--- src/rtl/param_datapath.sv ---
// Accumulator-machine datapath: PC/IR/MAR/MDR/ACC, Z/N/C flags, 8-op ALU,
// plus a wait-state memory handshake that sequences reads and writes.
module param_datapath #(
    parameter int DATA_W = 16,
    parameter int ADDR_W = 8,
    parameter int OP_W   = 8
) (
    input  logic              clk,
    input  logic              rst,
    input  logic              muxPC,
    input  logic              muxMAR,
    input  logic              muxACC,
    input  logic              loadPC,
    input  logic              loadIR,
    input  logic              loadMAR,
    input  logic              loadACC,
    input  logic              loadMDR,
    input  logic              storeMEM,
    input  logic [2:0]        opALU,
    input  logic [DATA_W-1:0] MemQ,
    input  logic              MemAck,
    output logic              zflag,
    output logic              nflag,
    output logic              cflag,
    output logic [OP_W-1:0]   opcode,
    output logic [ADDR_W-1:0] MemAddr,
    output logic [DATA_W-1:0] MemD,
    output logic              mem_rd,
    output logic              mem_wr,
    output logic              busy
);

    typedef enum logic [1:0] {
        ST_IDLE  = 2'd0,
        ST_READ  = 2'd1,
        ST_WRITE = 2'd2
    } mem_state_t;

    mem_state_t        state_r;
    logic [ADDR_W-1:0] pc_r;
    logic [ADDR_W-1:0] mar_r;
    logic [DATA_W-1:0] ir_r;
    logic [DATA_W-1:0] mdr_r;
    logic [DATA_W-1:0] acc_r;
    logic              z_r;
    logic              n_r;
    logic              c_r;
    logic              mem_rd_r;
    logic              mem_wr_r;
    logic              busy_r;

    logic [ADDR_W-1:0] addr_field_s;
    logic [ADDR_W-1:0] pc_next_s;
    logic [ADDR_W-1:0] mar_next_s;
    logic [DATA_W-1:0] alu_s;
    logic              carry_s;
    logic [DATA_W-1:0] acc_next_s;
    logic              c_next_s;

    assign addr_field_s = ir_r[ADDR_W-1:0];

    // ALU: carry_s defaults to the held flag so logic ops leave C untouched
    always_comb begin
        alu_s   = '0;
        carry_s = c_r;
        case (opALU)
            3'b000:  alu_s = mdr_r;
            3'b001:  {carry_s, alu_s} = {1'b0, acc_r} + {1'b0, mdr_r};
            3'b010:  {carry_s, alu_s} = {1'b0, acc_r} - {1'b0, mdr_r};
            3'b011:  alu_s = acc_r & mdr_r;
            3'b100:  alu_s = acc_r | mdr_r;
            3'b101:  alu_s = acc_r ^ mdr_r;
            3'b110: begin
                alu_s   = {acc_r[DATA_W-2:0], 1'b0};
                carry_s = acc_r[DATA_W-1];
            end
            3'b111:  alu_s = ~acc_r;
            default: alu_s = '0;
        endcase
    end

    // Source selection for PC, MAR and ACC
    always_comb begin
        if (muxPC) begin
            pc_next_s = addr_field_s;
        end else begin
            pc_next_s = pc_r + {{(ADDR_W-1){1'b0}}, 1'b1};
        end
        if (muxMAR) begin
            mar_next_s = addr_field_s;
        end else begin
            mar_next_s = pc_r;
        end
        if (muxACC) begin
            acc_next_s = mdr_r;
            c_next_s   = c_r;
        end else begin
            acc_next_s = alu_s;
            c_next_s   = carry_s;
        end
    end

    // Architectural registers and flags
    always_ff @(posedge clk or negedge rst) begin
        if (!rst) begin
            pc_r  <= '0;
            ir_r  <= '0;
            mar_r <= '0;
            acc_r <= '0;
            z_r   <= 1'b0;
            n_r   <= 1'b0;
            c_r   <= 1'b0;
        end else begin
            if (loadPC) begin
                pc_r <= pc_next_s;
            end
            if (loadIR) begin
                ir_r <= mdr_r;
            end
            if (loadMAR) begin
                mar_r <= mar_next_s;
            end
            if (loadACC) begin
                acc_r <= acc_next_s;
                z_r   <= (acc_next_s == '0);
                n_r   <= acc_next_s[DATA_W-1];
                c_r   <= c_next_s;
            end
        end
    end

    // Memory handshake: one transaction at a time, read wins a tie with store
    always_ff @(posedge clk or negedge rst) begin
        if (!rst) begin
            state_r  <= ST_IDLE;
            mdr_r    <= '0;
            mem_rd_r <= 1'b0;
            mem_wr_r <= 1'b0;
            busy_r   <= 1'b0;
        end else begin
            case (state_r)
                ST_IDLE: begin
                    if (loadMDR) begin
                        state_r  <= ST_READ;
                        mem_rd_r <= 1'b1;
                        busy_r   <= 1'b1;
                    end else if (storeMEM) begin
                        state_r  <= ST_WRITE;
                        mem_wr_r <= 1'b1;
                        busy_r   <= 1'b1;
                    end
                end
                ST_READ: begin
                    if (MemAck) begin
                        mdr_r    <= MemQ;
                        state_r  <= ST_IDLE;
                        mem_rd_r <= 1'b0;
                        busy_r   <= 1'b0;
                    end
                end
                ST_WRITE: begin
                    if (MemAck) begin
                        state_r  <= ST_IDLE;
                        mem_wr_r <= 1'b0;
                        busy_r   <= 1'b0;
                    end
                end
                default: begin
                    state_r  <= ST_IDLE;
                    mem_rd_r <= 1'b0;
                    mem_wr_r <= 1'b0;
                    busy_r   <= 1'b0;
                end
            endcase
        end
    end

    assign zflag   = z_r;
    assign nflag   = n_r;
    assign cflag   = c_r;
    assign opcode  = ir_r[DATA_W-1 -: OP_W];
    assign MemAddr = mar_r;
    assign MemD    = acc_r;
    assign mem_rd  = mem_rd_r;
    assign mem_wr  = mem_wr_r;
    assign busy    = busy_r;

endmodule
--- config.mk ---
export PLATFORM = asap7
export DESIGN_NAME = param_datapath
export DESIGN_NICKNAME = d
export VERILOG_FILES = /design/src/rtl/param_datapath.sv
export SDC_FILE = /design/constraint.sdc
export NUM_CORES = 1
export LEC_CHECK = 0
export BUFFER_PORTS_ARGS = -buffer_cell BUFx2_ASAP7_75t_R
export CORE_ASPECT_RATIO = 1.75
export CORE_UTILIZATION = 56
export CORNER = BC
export CTS_BUF_LIST = BUFx4_ASAP7_75t_R
export DETAILED_ROUTE_END_ITERATION = 16
export PLACE_DENSITY = 0.8
export SYNTH_ARGS = -nofsm -noshare
export SYNTH_HDL_FRONTEND = slang
export SYNTH_SLANG_ARGS = --single-unit
--- constraint.sdc ---
# times in ps, capacitances in fF
create_clock -name clk -period 300 [get_ports clk]
set_input_delay 30 -clock clk [delete_from_list [all_inputs] [get_ports clk]]
set_output_delay 30 -clock clk [all_outputs]
set_load 2 [all_outputs]
-- Word-level counts from Yosys, hierarchy flattened
Cells that the tools add are included.
W data, S select, Z words.
- word-level logic and storage cells: 65
- bits in registers: 72
- input bits: 31
- output and inout port bits: 38
- reductions and logical operators: 10
- add/subtract/negate cells: 3
- bitwise logic cells: 7
- eq/ne operators: 16
- mux-type cells: 17
- operator list (kind ; number):
    $pmux W16 S8 ; 1
    $add A16 B16 Y17 ; 1
    $sub A16 B16 Y17 ; 1
    $and A16 B16 Y16 ; 1
    $logic_not A16 Y1 ; 1
    $mux W16 ; 1
    $mux W8 ; 2
    $not A16 Y16 ; 1
    $or A16 B16 Y16 ; 1
    $xor A16 B16 Y16 ; 1
    $eq A3 B3 Y1 const B ; 4
    $ne A2 B2 Y1 const B ; 5
    $pmux W1 S3 ; 3
    $add A8 B1 Y8 const B ; 1
    $eq A3 B2 Y1 const B ; 2
    $mux W2 ; 3
    $reduce_and A3 Y1 ; 2
    $mux W1 ; 5
    $pmux W2 S2 ; 1
    $reduce_and A2 Y1 ; 2
    $reduce_and A4 Y1 ; 1
    $eq A3 B1 Y1 const B ; 1
    $logic_not A3 Y1 ; 1
    $ne A3 B3 Y1 const B ; 1
    8 further kinds ; 10

-- Longest topological paths before layout
Gate-level depths: netlist of the first run.
- word-level depth: 4
- mapped depth: 13
- gate-level depth less buffers: 12

-- Worst setup path after synthesis of the first run
No wires, ideal clock.
- path kind: register to register
- from: reg mdr_r[1]
- to: reg z_r, in the netlist zflag
- required time: 285.3 ps
- library setup time: 14.7 ps
- slack: -20.2 ps
- data arrival time: 305.5 ps
- path buffers: 1
- clock period less this slack: 320.2 ps
- stages on the path, launching flop included: 13
- path through: DFFASRHQNx1 BUFx3 INVx1 FAx1 OAI21x1 AO221x1 NAND2x1 OR4x1 AND5x1 AND4x1 OA221x2 AND5x2 AO22x2
- cells in the longest elaborated chain, start to end: 4
- elaborated cells between the ends (all ways): 8
- classes of those cells: add/sub: 2; mux: 2; bitwise: 3; reduce/logical: 1
- RTL lines (what ; RTL line ; text):
    from (decl) ; 43 ; logic [DATA_W-1:0] mdr_r;
    from (signal assigned) ; 155 ; mdr_r <= MemQ;
    $sub A16 B16 Y17 (tied with other cells) ; 69 ; 3'b010: {carry_s, alu_s} = {1'b0, acc_r} - {1'b0, mdr_r};
    $pmux W16 S8 ; 66 ; case (opALU)
    $mux W16 * ; 94 ; if (muxACC) begin
    $logic_not A16 Y1 * ; 125 ; z_r <= (acc_next_s == '0);
    to (signal assigned) ; 125 ;
    to (decl) ; 45 ; logic z_r;
Every way passes the cells marked *; elsewhere a longest branch is shown, timed or not.
A chain may end at the register's enable or synchronous reset.

-- Final worst setup path of the first run
- from: reg mdr_r[0]
- to: reg z_r, in the netlist zflag
Same word-level chain as after synthesis.

==> results of run 1 <==
## cell usage after synthesis (5+ instances only)
cell type                 n
XNOR2x2_ASAP7_75t_R      12
OR4x1_ASAP7_75t_R        22
MAJx2_ASAP7_75t_R        13
NAND2x1_ASAP7_75t_R      76
AO221x1_ASAP7_75t_R      12
AND2x2_ASAP7_75t_R       39
BUFx3_ASAP7_75t_R        15
AOI221x1_ASAP7_75t_R      7
AO21x1_ASAP7_75t_R       68
AND3x1_ASAP7_75t_R       29
AO32x1_ASAP7_75t_R       20
AOI211x1_ASAP7_75t_R      9
AOI21x1_ASAP7_75t_R      12
BUFx4f_ASAP7_75t_R        5
BUFx6f_ASAP7_75t_R        6
OA211x2_ASAP7_75t_R      29
NOR2x1_ASAP7_75t_R       50
OR2x2_ASAP7_75t_R        16
INVx1_ASAP7_75t_R        74
OAI21x1_ASAP7_75t_R      26
OA21x2_ASAP7_75t_R       58
AOI22x1_ASAP7_75t_R      10
OR3x1_ASAP7_75t_R        25
AO22x1_ASAP7_75t_R       18
DFFASRHQNx1_ASAP7_75t_R  71
INVx2_ASAP7_75t_R         7
AND5x1_ASAP7_75t_R        7
AND4x1_ASAP7_75t_R       16
BUFx2_ASAP7_75t_R        48
XOR2x2_ASAP7_75t_R        8
## worst paths after layout
check	startpoint	end	slack, ps	cells past startpoint
max in group asynchronous	rst	mdr_r[14]	228	3
hold / removal	rst	ir_r[10]	1	2
hold reg to reg	pc_r[7]	pc_r[7]	38	1
setup reg to reg	mdr_r[0]	zflag	-0.03	12
setup / recovery	mdr_r[0]	zflag	-0.03	12
min in group clk	MemAck	state_r[1]	3	3
## timing repair
item / 4_1_cts / 5_1_grt
endpoints found under the hold margin: 46 / 0
pin swaps: 5 / 6
endpoints found under the setup margin: 1 / 3
setup buffers: 2 / 2
gates resized for setup: 0 / 2
hold buffers: 18 / 0
## where the power goes
group / total (µW) / internal, µW / switching (µW)
clock network: 229 / 89.6 / 139
logic: 2770 / 1290 / 1480
registers: 701 / 542 / 159
total: 3700 / 1920 / 1770
## layout make-up
type	instances	area [µm²]	share of cell area
inverters	82	3.805	0.03180
repair buffers	168	14.03	0.1172
tie cells	71	3.106	0.02595
multi-input cells	613	66.50	0.5557
flip-flops and latches	71	26.91	0.2249
clock inverters	6	0.4520	0.003777
clock buffers	10	1.021	0.008528
well taps	132	3.849	0.03216
## flip-flops by register name, indices dropped and copies added (netlist names)
signal / flops
MemAddr: 8
MemD: 16
busy: 1
cflag: 1
ir_r: 16
mdr_r: 16
mem_rd: 1
mem_wr: 1
pc_r: 8
state_r: 2
zflag: 1
## metal layers
layer	wire length, µm	up-vias
M2	717	4789
M6	1	2
M3	1488	743
M4	272	200
M1	-	3266
M5	265	4
M7	9	-
## metrics by stage
| stage | utilization | cells | power [µW] | setup slack (ps) | hold slack (ps) |
|---|---|---|---|---|---|
| after floorplan | - | 911 | 2950 | 3.696 | 13.10 |
| after global placement | 0.6401 | 1115 | 3390 | 1.297 | 38.47 |
| after detailed placement | 0.6401 | 1115 | 3405 | -2.338 | 38.60 |
| after CTS | 0.6566 | 1151 | 3651 | -3.891 | 0.8249 |
| after global routing | 0.6580 | 1153 | 3793 | -6.639 | 0.6754 |
| final | 0.6580 | 1153 | 3698 | -0.02820 | 1.411 |
## kinds of logic (layout without fill, tap and decap cells)
group	count (synthesis)	in the layout
AO/OA/AOI/OAI	289	289
AND/OR/NAND/NOR	285	285
buffers and inverters	156	266
flip-flops	71	71
XOR/XNOR	24	24
adder cells (fa/ha/maj)	15	15
other	1	71
==> results.md, run 1 <==
* Standard cell with the maximum stage delay on the critical path: DFFASRHQNx1_ASAP7_75t_R
* Number of filler cells placed in the layout at 1013
* Gate Count Post-Synth at 841
* Max-slew headroom at 0.6342
* Cell area after layout at 119.7 µm²
* Per-cell via count in the routed design at 7.809
* Number of distinct library cells after synthesis at 46
* Slowest cell delay on critical path at 55 ps
* Pin count of the biggest net entering global routing at 45
* Critical Path End Type: flop
* Most common library cell in the layout ignoring fill and taps: BUFx2_ASAP7_75t_R
* Arrival time at the worst endpoint at 345 ps
* GR Util M2 at 0.2296
* Post-synthesis adder-cell area fraction at 0.02045
* First-pass GRT wire length at 4.171 mm
* Die Area at 245.1 µm²
* Sort of element at the start of the critical path: flop
* Clock tree root driver cell: BUFx4_ASAP7_75t_R
* Number of antenna-violating nets in the routed design at 0
* Clock tree from TritonCTS: done
* Detailed Route WL at 2.754 mm
* Delay-heaviest family, CP: compound AO/OA/AOI/OAI gates
* Fraction of the mapped netlist area in compound gates at 0.3310
* Buffer and inverter count on the worst path at 2
* Area of the core at 181.9 µm²
* Clock Pin Slew Worst Setup and Hold Paths at 19 ps
* Most used cells in the layout excluding fill and tap cells: 86 x BUFx2_ASAP7_75t_R, 76 x NAND2x1_ASAP7_75t_R, 72 x INVx1_ASAP7_75t_R, 72 x BUFx3_ASAP7_75t_R
* Final-report setup violation count at 1
* Routability congestion estimate at 0.6837
* Crit share post-route at 1.000
* Die height at 19.97 µm
* Layout-stage area growth over the synthesis result at 15.77%
* Worst clock skew at 3.169 ps
* Fin. Hold Viols at 0
* Count of max-cap constraint violations at 0
* Vias in the first global route at 8251
* Gr ovfl total at 0
* Number of sinks on the clock net at 71
* Count of pins over their slew limit at 0
* IO buf count at 68
* Dominant register cell in the synthesized netlist: DFFASRHQNx1_ASAP7_75t_R
* Number of rows created at floorplan at 66
* # H-tree levels at 3
* Clock insertion delay at the later pin of the skew report at 49 ps
* Actual transition at the worst max-transition pin at 117.0 ps
* Maximum net fanout on the critical path at 4
* Run status: finished with violations
* Top-area cell type share of the netlist area at 0.2604
* Leakage power total at 0.06557 µW
* Cells along the critical path: INVx2 > AND2x4 > FAx1 > BUFx3 > MAJx2 > OA211x2 > OR3x1 > OA211x2 > AO221x1 > OA221x2 > AND5x2 > AO22x2
* Worst ir drop on vdd at 8257 µV
* Fraction of M3 tracks used by global routing at 0.3068
* Fraction of registers with async set/reset at 1.000
* Synth area leader: DFFASRHQNx1_ASAP7_75t_R
* Post-synthesis share of cell area spent on and, or, nand and nor gates at 0.2533
* CP most frequent cell: OA211x2_ASAP7_75t_R
* Die boundary width at 12.27 µm
* Number of synthesis warnings at 1
* Synthesized area divided by synthesized cell count at 0.1229 µm²
* Area after detailed placement at 116.4 µm²
* Pre-Repair DR Iteration Count at 6
* Final Worst Setup Slack at -0.02820 ps
* Effective utilization at floorplan at 0.5684
* DRC at 0
* Sequential area share after synthesis at 0.2604
* Share of post-route cells with drive strength above 1 at 0.3790
* Sum Neg Setup Slack at -0.02820 ps
* First DRT Iteration DRCs at 224
* Max Root-Sink Buffers at 2
* Number of buffers created by CTS at 9
* Violations in the final reports: negative setup slack
* Number of top-level pins at 69
* Required @ worst endpoint at 345 ps
* Minimum clock period at 300.0 ps
* DP Wirelength at 2.216 mm
* Post-synthesis instance area at 103.4 µm²
* Maximum frequency from static timing analysis at 3333 MHz
* Leading post-synthesis cells by cell area: DFFASRHQNx1_ASAP7_75t_R 26%, NAND2x1_ASAP7_75t_R 6.4%, AO21x1_ASAP7_75t_R 5.8%
* Synthesized flop and latch total at 71
* Unrepaired setup endpoints after global routing: true
* Total global-route track usage at 0.1347
* Hold WC Path Type: input port to asynchronous set/reset pin
* Count of vias placed by the detailed router at 9004
* GRT busiest layer: M3
* Routing usage on M4 at 0.02550
* Ant. Diodes at 0
* Classification of the worst setup path: flop to flop
* Routed length per placed instance at 2.389 µm
* Power density normalized to cell area at 30900 nW/µm²
* Main combinational cell family by area after synthesis: compound AO/OA/AOI/OAI gates
* Final #Nets at 1049
* Post-synthesis xor/xnor area fraction at 0.03780
No activity file was read; power rests on OpenSTA's default activity.
==> run 2: changes to the inputs <==
Clock period 300 ps to 250 ps, I/O delays scaled along.
==> results.md, run 2 (synthesis gave the netlist of run 1 again) <==
* Share of post-route cells with drive strength above 1 at 0.4670
* Number of sinks on the clock net at 71
* Worst ir drop on vdd at 12150 µV
* Critical Path End Type: flop
* Violations in the final reports: negative setup slack
* Number of rows created at floorplan at 66
* Required @ worst endpoint at 286 ps
* Ant. Diodes at 0
* Count of vias placed by the detailed router at 9653
* Pre-Repair DR Iteration Count at 4
* Gr ovfl total at 0
* Clock tree root driver cell: BUFx4_ASAP7_75t_R
* First DRT Iteration DRCs at 259
* Number of buffers created by CTS at 9
* Fin. Hold Viols at 0
* Unrepaired setup endpoints after global routing: true
* Total global-route track usage at 0.1461
* Most common library cell in the layout ignoring fill and taps: BUFx3_ASAP7_75t_R
* Maximum frequency from static timing analysis at 3290 MHz
* Clock Pin Slew Worst Setup and Hold Paths at 18 ps
* Routability congestion estimate at 0.6721
* Layout-stage area growth over the synthesis result at 30.42%
* Maximum net fanout on the critical path at 4
* Clock tree from TritonCTS: done
* IO buf count at 68
* Power density normalized to cell area at 37720 nW/µm²
* Vias in the first global route at 9097
* Minimum clock period at 303.9 ps
* Sort of element at the start of the critical path: flop
* # H-tree levels at 3
* Worst clock skew at 3.304 ps
* Actual transition at the worst max-transition pin at 115.4 ps
* First-pass GRT wire length at 4.517 mm
* Part of the power in registers at 0.163
* Final #Nets at 1212
* Pwr Total at 5086 µW
* Logic pwr share at 0.786
* Die height at 19.97 µm
* Clock insertion delay at the later pin of the skew report at 49 ps
* Count of pins over their slew limit at 0
* Share of total power in the clock network at 0.051
* Count of max-cap constraint violations at 0
* Total internal power at 2817 µW
* Run status: finished with violations
* Sequential Area at 26.91 µm²
* Sum Neg Setup Slack at -335.1 ps
* Switching share of power at 0.4462
* Die Area at 245.1 µm²
* Final-report setup violation count at 14
* Number of top-level pins at 69
* Count of non-filler cells in the finished layout at 1314
* Per-cell via count in the routed design at 7.346
* Arrival time at the worst endpoint at 340 ps
* Classification of the worst setup path: flop to flop
* Detailed Route WL at 2.949 mm
* Most used cells in the layout excluding fill and tap cells: 195 x BUFx3_ASAP7_75t_R, 104 x BUFx2_ASAP7_75t_R, 76 x NAND2x1_ASAP7_75t_R, 72 x INVx1_ASAP7_75t_R
* Pin count of the biggest net entering global routing at 40
* Routed length per placed instance at 2.244 µm
* Max-slew headroom at 0.6394
* Number of antenna-violating nets in the routed design at 0
* Inst Count DP at 1252
* Number of filler cells placed in the layout at 957
* Max Root-Sink Buffers at 2
* Final Worst Setup Slack at -53.94 ps
* Area used by multi-input combinational logic at 66.56 µm²
* DRC at 0
* DP Wirelength at 2.386 mm
* Area of the core at 181.9 µm²
* Power spent charging and discharging nets at 2269 µW
* Leakage power total at 0.07907 µW
* Die boundary width at 12.27 µm
* Effective utilization at floorplan at 0.5684
* Crit share post-route at 1.216
* Hold WC Path Type: input port to flop
## run 2: cell types whose count changed in the layout (fill, tap and decap cells not counted)
cell                before  now
AO22x1_ASAP7_75t_R      17   13
AO22x2_ASAP7_75t_R       3    7
BUFx2_ASAP7_75t_R       86  104
BUFx3_ASAP7_75t_R       72  195
BUFx4_ASAP7_75t_R       10    9
BUFx6f_ASAP7_75t_R      10   32
INVx3_ASAP7_75t_R        3    2
INVx4_ASAP7_75t_R        1    2
INVx5_ASAP7_75t_R        1    0
## run 2: worst paths after layout
path,start,slack (ps),depth (start not counted),to
setup / recovery,mdr_r[0],-54,11,zflag
hold / removal,loadMDR,1,3,mem_rd
setup reg to reg,mdr_r[0],-54,11,zflag
hold reg to reg,pc_r[7],41,1,pc_r[7]
max in group asynchronous,rst,217,3,MemD[11]
min in group asynchronous,rst,4,3,cflag
## run 2: per-stage QoR
| stage | area [µm²] | setup WS [ps] | hold slack, ps | util |
|---|---|---|---|---|
| 4_1_cts | 134.6 | -51.50 | 0.6219 | 0.7402 |
| 3_5_place_dp | 129.5 | -49.20 | 29.06 | 0.7121 |
| 6_report | 134.8 | -53.94 | 1.212 | 0.7413 |
| 3_3_place_gp | 129.5 | -44.54 | 29.08 | 0.7121 |
| 2_1_floorplan | 106.7 | -44.84 | 8.097 | - |
| 5_1_grt | 134.8 | -59.26 | 0.6662 | 0.7413 |
## run 2: routing by layer
metal  track usage  routed length, µm  vias to the layer above
M6               0                  0                        2
M3          0.3325               1602                      734
M5         0.09592                302                        2
M7        0.002715                  6                        -
M2          0.2496                753                     5130
M1               -                  -                     3590
M4         0.02485                284                      195
## run 2: cell type report
type                    instances  share of cell area
multi-input cells             613              0.4937
repair buffers                331              0.2174
flip-flops and latches         71              0.1996
well taps                     132             0.02855
inverters                      82             0.02833
tie cells                      71             0.02303
clock buffers                   9            0.006813
clock inverters                 5            0.002595
## run 2: worst max-delay path, stage by stage, from the launching register on
cell and delay (ps):
DFFASRHQNx1_ASAP7_75t_R 56, NOR2x1_ASAP7_75t_R 17, FAx1_ASAP7_75t_R 27, OAI21x1_ASAP7_75t_R 17
AO221x1_ASAP7_75t_R 29, NAND2x1_ASAP7_75t_R 20, OR4x1_ASAP7_75t_R 15, AND5x1_ASAP7_75t_R 25
AND4x1_ASAP7_75t_R 25, OA221x2_ASAP7_75t_R 19, AND5x2_ASAP7_75t_R 23, AO22x2_ASAP7_75t_R 16
## run 2: timing repair
| action | 4_1_cts | 5_1_grt |
|---|---|---|
| endpoints found under the setup margin | 14 | 14 |
| hold buffers | 36 | 0 |
| pin swaps | 45 | 7 |
| resized for setup | 11 | 2 |
| endpoints found under the hold margin | 31 | 0 |
| setup buffers | 12 | 2 |
## run 2: power by group through the flow
stage	clock network [µW]	registers [µW]	logic, µW
after floorplan	0	764	2780
after global placement	0	839	3810
after detailed placement	0	843	3840
after CTS	257	829	3930
after global routing	268	842	4110
final	258	830	4000
==> run 3: changes to the inputs <==
Settings changed: SKIP_LAST_GASP set to 1.
==> results.md, run 3 (synthesis gave the netlist of run 1 again) <==
* Run status: finished with violations
* Violations in the final reports: negative setup slack
* Maximum frequency from static timing analysis at 3287 MHz
* Share of post-route cells with drive strength above 1 at 0.4670
* Die height at 19.97 µm
* Die Area at 245.1 µm²
* Arrival time at the worst endpoint at 340 ps
* Sort of element at the start of the critical path: flop
* Final Worst Setup Slack at -54.19 ps
* Worst clock skew at 3.282 ps
* Per-cell via count in the routed design at 7.411
* Share of total power in the clock network at 0.051
* Actual transition at the worst max-transition pin at 114.6 ps
* Leakage power total at 0.07907 µW
* Count of pins over their slew limit at 0
* Routed length per placed instance at 2.253 µm
* Effective utilization at floorplan at 0.5684
* Most common library cell in the layout ignoring fill and taps: BUFx3_ASAP7_75t_R
* Number of rows created at floorplan at 66
* Final #Nets at 1212
* Hold WC Path Type: input port to flop
* First-pass GRT wire length at 4.515 mm
* Area of the core at 181.9 µm²
* Number of buffers created by CTS at 9
* Die boundary width at 12.27 µm
* Vias in the first global route at 9094
* Number of sinks on the clock net at 71
* Worst ir drop on vdd at 12200 µV
* Clock tree from TritonCTS: done
* Maximum net fanout on the critical path at 4
* Detailed Route WL at 2.960 mm
* Critical Path End Type: flop
* Most used cells in the layout excluding fill and tap cells: 195 x BUFx3_ASAP7_75t_R, 104 x BUFx2_ASAP7_75t_R, 76 x NAND2x1_ASAP7_75t_R, 72 x INVx1_ASAP7_75t_R
* Number of antenna-violating nets in the routed design at 0
* Post-layout util at 0.7413
* Count of max-cap constraint violations at 0
* Minimum clock period at 304.2 ps
* Worst slack after detailed placement at -49.20 ps
* Logic pwr share at 0.786
* # H-tree levels at 3
* Layout-stage area growth over the synthesis result at 30.42%
* First DRT Iteration DRCs at 242
* Total internal power at 2817 µW
* DP Wirelength at 2.386 mm
* Power density normalized to cell area at 37740 nW/µm²
* Clock Pin Slew Worst Setup and Hold Paths at 18 ps
* Final-report setup violation count at 14
* Pin count of the biggest net entering global routing at 40
* Clock insertion delay at the later pin of the skew report at 49 ps
* Classification of the worst setup path: flop to flop
* Pre-Repair DR Iteration Count at 4
* Unrepaired setup endpoints after global routing: true
* Fin. Hold Viols at 0
* Total global-route track usage at 0.1460
* Minimum hold slack at 1.821 ps
* Routability congestion estimate at 0.6721
* Max Root-Sink Buffers at 2
* Gr ovfl total at 0
* DRC at 0
* IO buf count at 68
* Part of the power in registers at 0.163
* Number of top-level pins at 69
* Max-slew headroom at 0.6418
* Ant. Diodes at 0
* Crit share post-route at 1.217
* Switching share of power at 0.4464
* Power spent charging and discharging nets at 2272 µW
* Clock tree root driver cell: BUFx4_ASAP7_75t_R
* Required @ worst endpoint at 286 ps
* Count of vias placed by the detailed router at 9738
-- run 3: cell counts in the layout (fill, tap and decap cells not counted) --
Identical to the previous run, type by type.
-- run 3: cell type report --
class	instances	area (µm²)
Tap cell	132	3.849
Sequential cell	71	26.91
Timing Repair Buffer	331	29.31
Multi-Input combinational cell	613	66.56
Clock buffer	9	0.9185
Tie cell	71	3.106
Inverter	82	3.820
Fill cell	957	47.05
Clock inverter	5	0.3499
-- run 3: repair_timing --
item	CTS	global route
hold endpoints to repair	31	0
hold buffers	36	0
resized for setup	11	2
setup buffers	12	2
pin swaps	43	7
setup endpoints to repair	14	14
-- run 3: stage by stage --
stage	setup TNS, ps	total power, µW	instance area, µm²	instances
final	-341.1	5089	134.8	1314
after global routing	-406.2	5217	134.8	1314
after CTS	-305.9	5019	134.6	1312
after detailed placement	-352.8	4685	129.5	1252
after global placement	-310.3	4648	129.5	1252
after floorplan	-148.2	3548	106.7	911
-- run 3: per-layer routing --
metal,wire (µm),track usage,share of wire,vias to the layer above
M7,6,0.002715,0.0020,-
M6,0,0,0,2
M5,295,0.09592,0.10,4
M4,281,0.02485,0.095,183
M3,1614,0.3324,0.55,729
M2,761,0.2495,0.26,5230
M1,-,-,-,3590
-- run 3: final timing paths --
kind / start / endpoint / slack (ps) / depth (start not counted)
worst min register to register: pc_r[7] / pc_r[7] / 41 / 1
worst max-delay path: mdr_r[0] / zflag / -54 / 11
min in group asynchronous: rst / cflag / 4 / 3
max in group asynchronous: rst / MemD[11] / 216 / 3
worst min-delay path: loadMDR / mem_rd / 2 / 3
worst max register to register: mdr_r[0] / zflag / -54 / 11
-- run 3: critical path, stage by stage, from the launching register on --
cell and delay (ps):
DFFASRHQNx1_ASAP7_75t_R 56, NOR2x1_ASAP7_75t_R 17, FAx1_ASAP7_75t_R 27, OAI21x1_ASAP7_75t_R 17, AO221x1_ASAP7_75t_R 29, NAND2x1_ASAP7_75t_R 20
OR4x1_ASAP7_75t_R 15, AND5x1_ASAP7_75t_R 25, AND4x1_ASAP7_75t_R 25, OA221x2_ASAP7_75t_R 19, AND5x2_ASAP7_75t_R 23, AO22x2_ASAP7_75t_R 16
-- run 3: power by group through the flow --
stage               clock [µW]  combinational (µW)  sequential [µW]
floorplan                    0                2780              764
global placement             0                3810              839
detailed placement           0                3840              843
CTS                        257                3930              829
global route               268                4110              842
finish                     259                4000              830
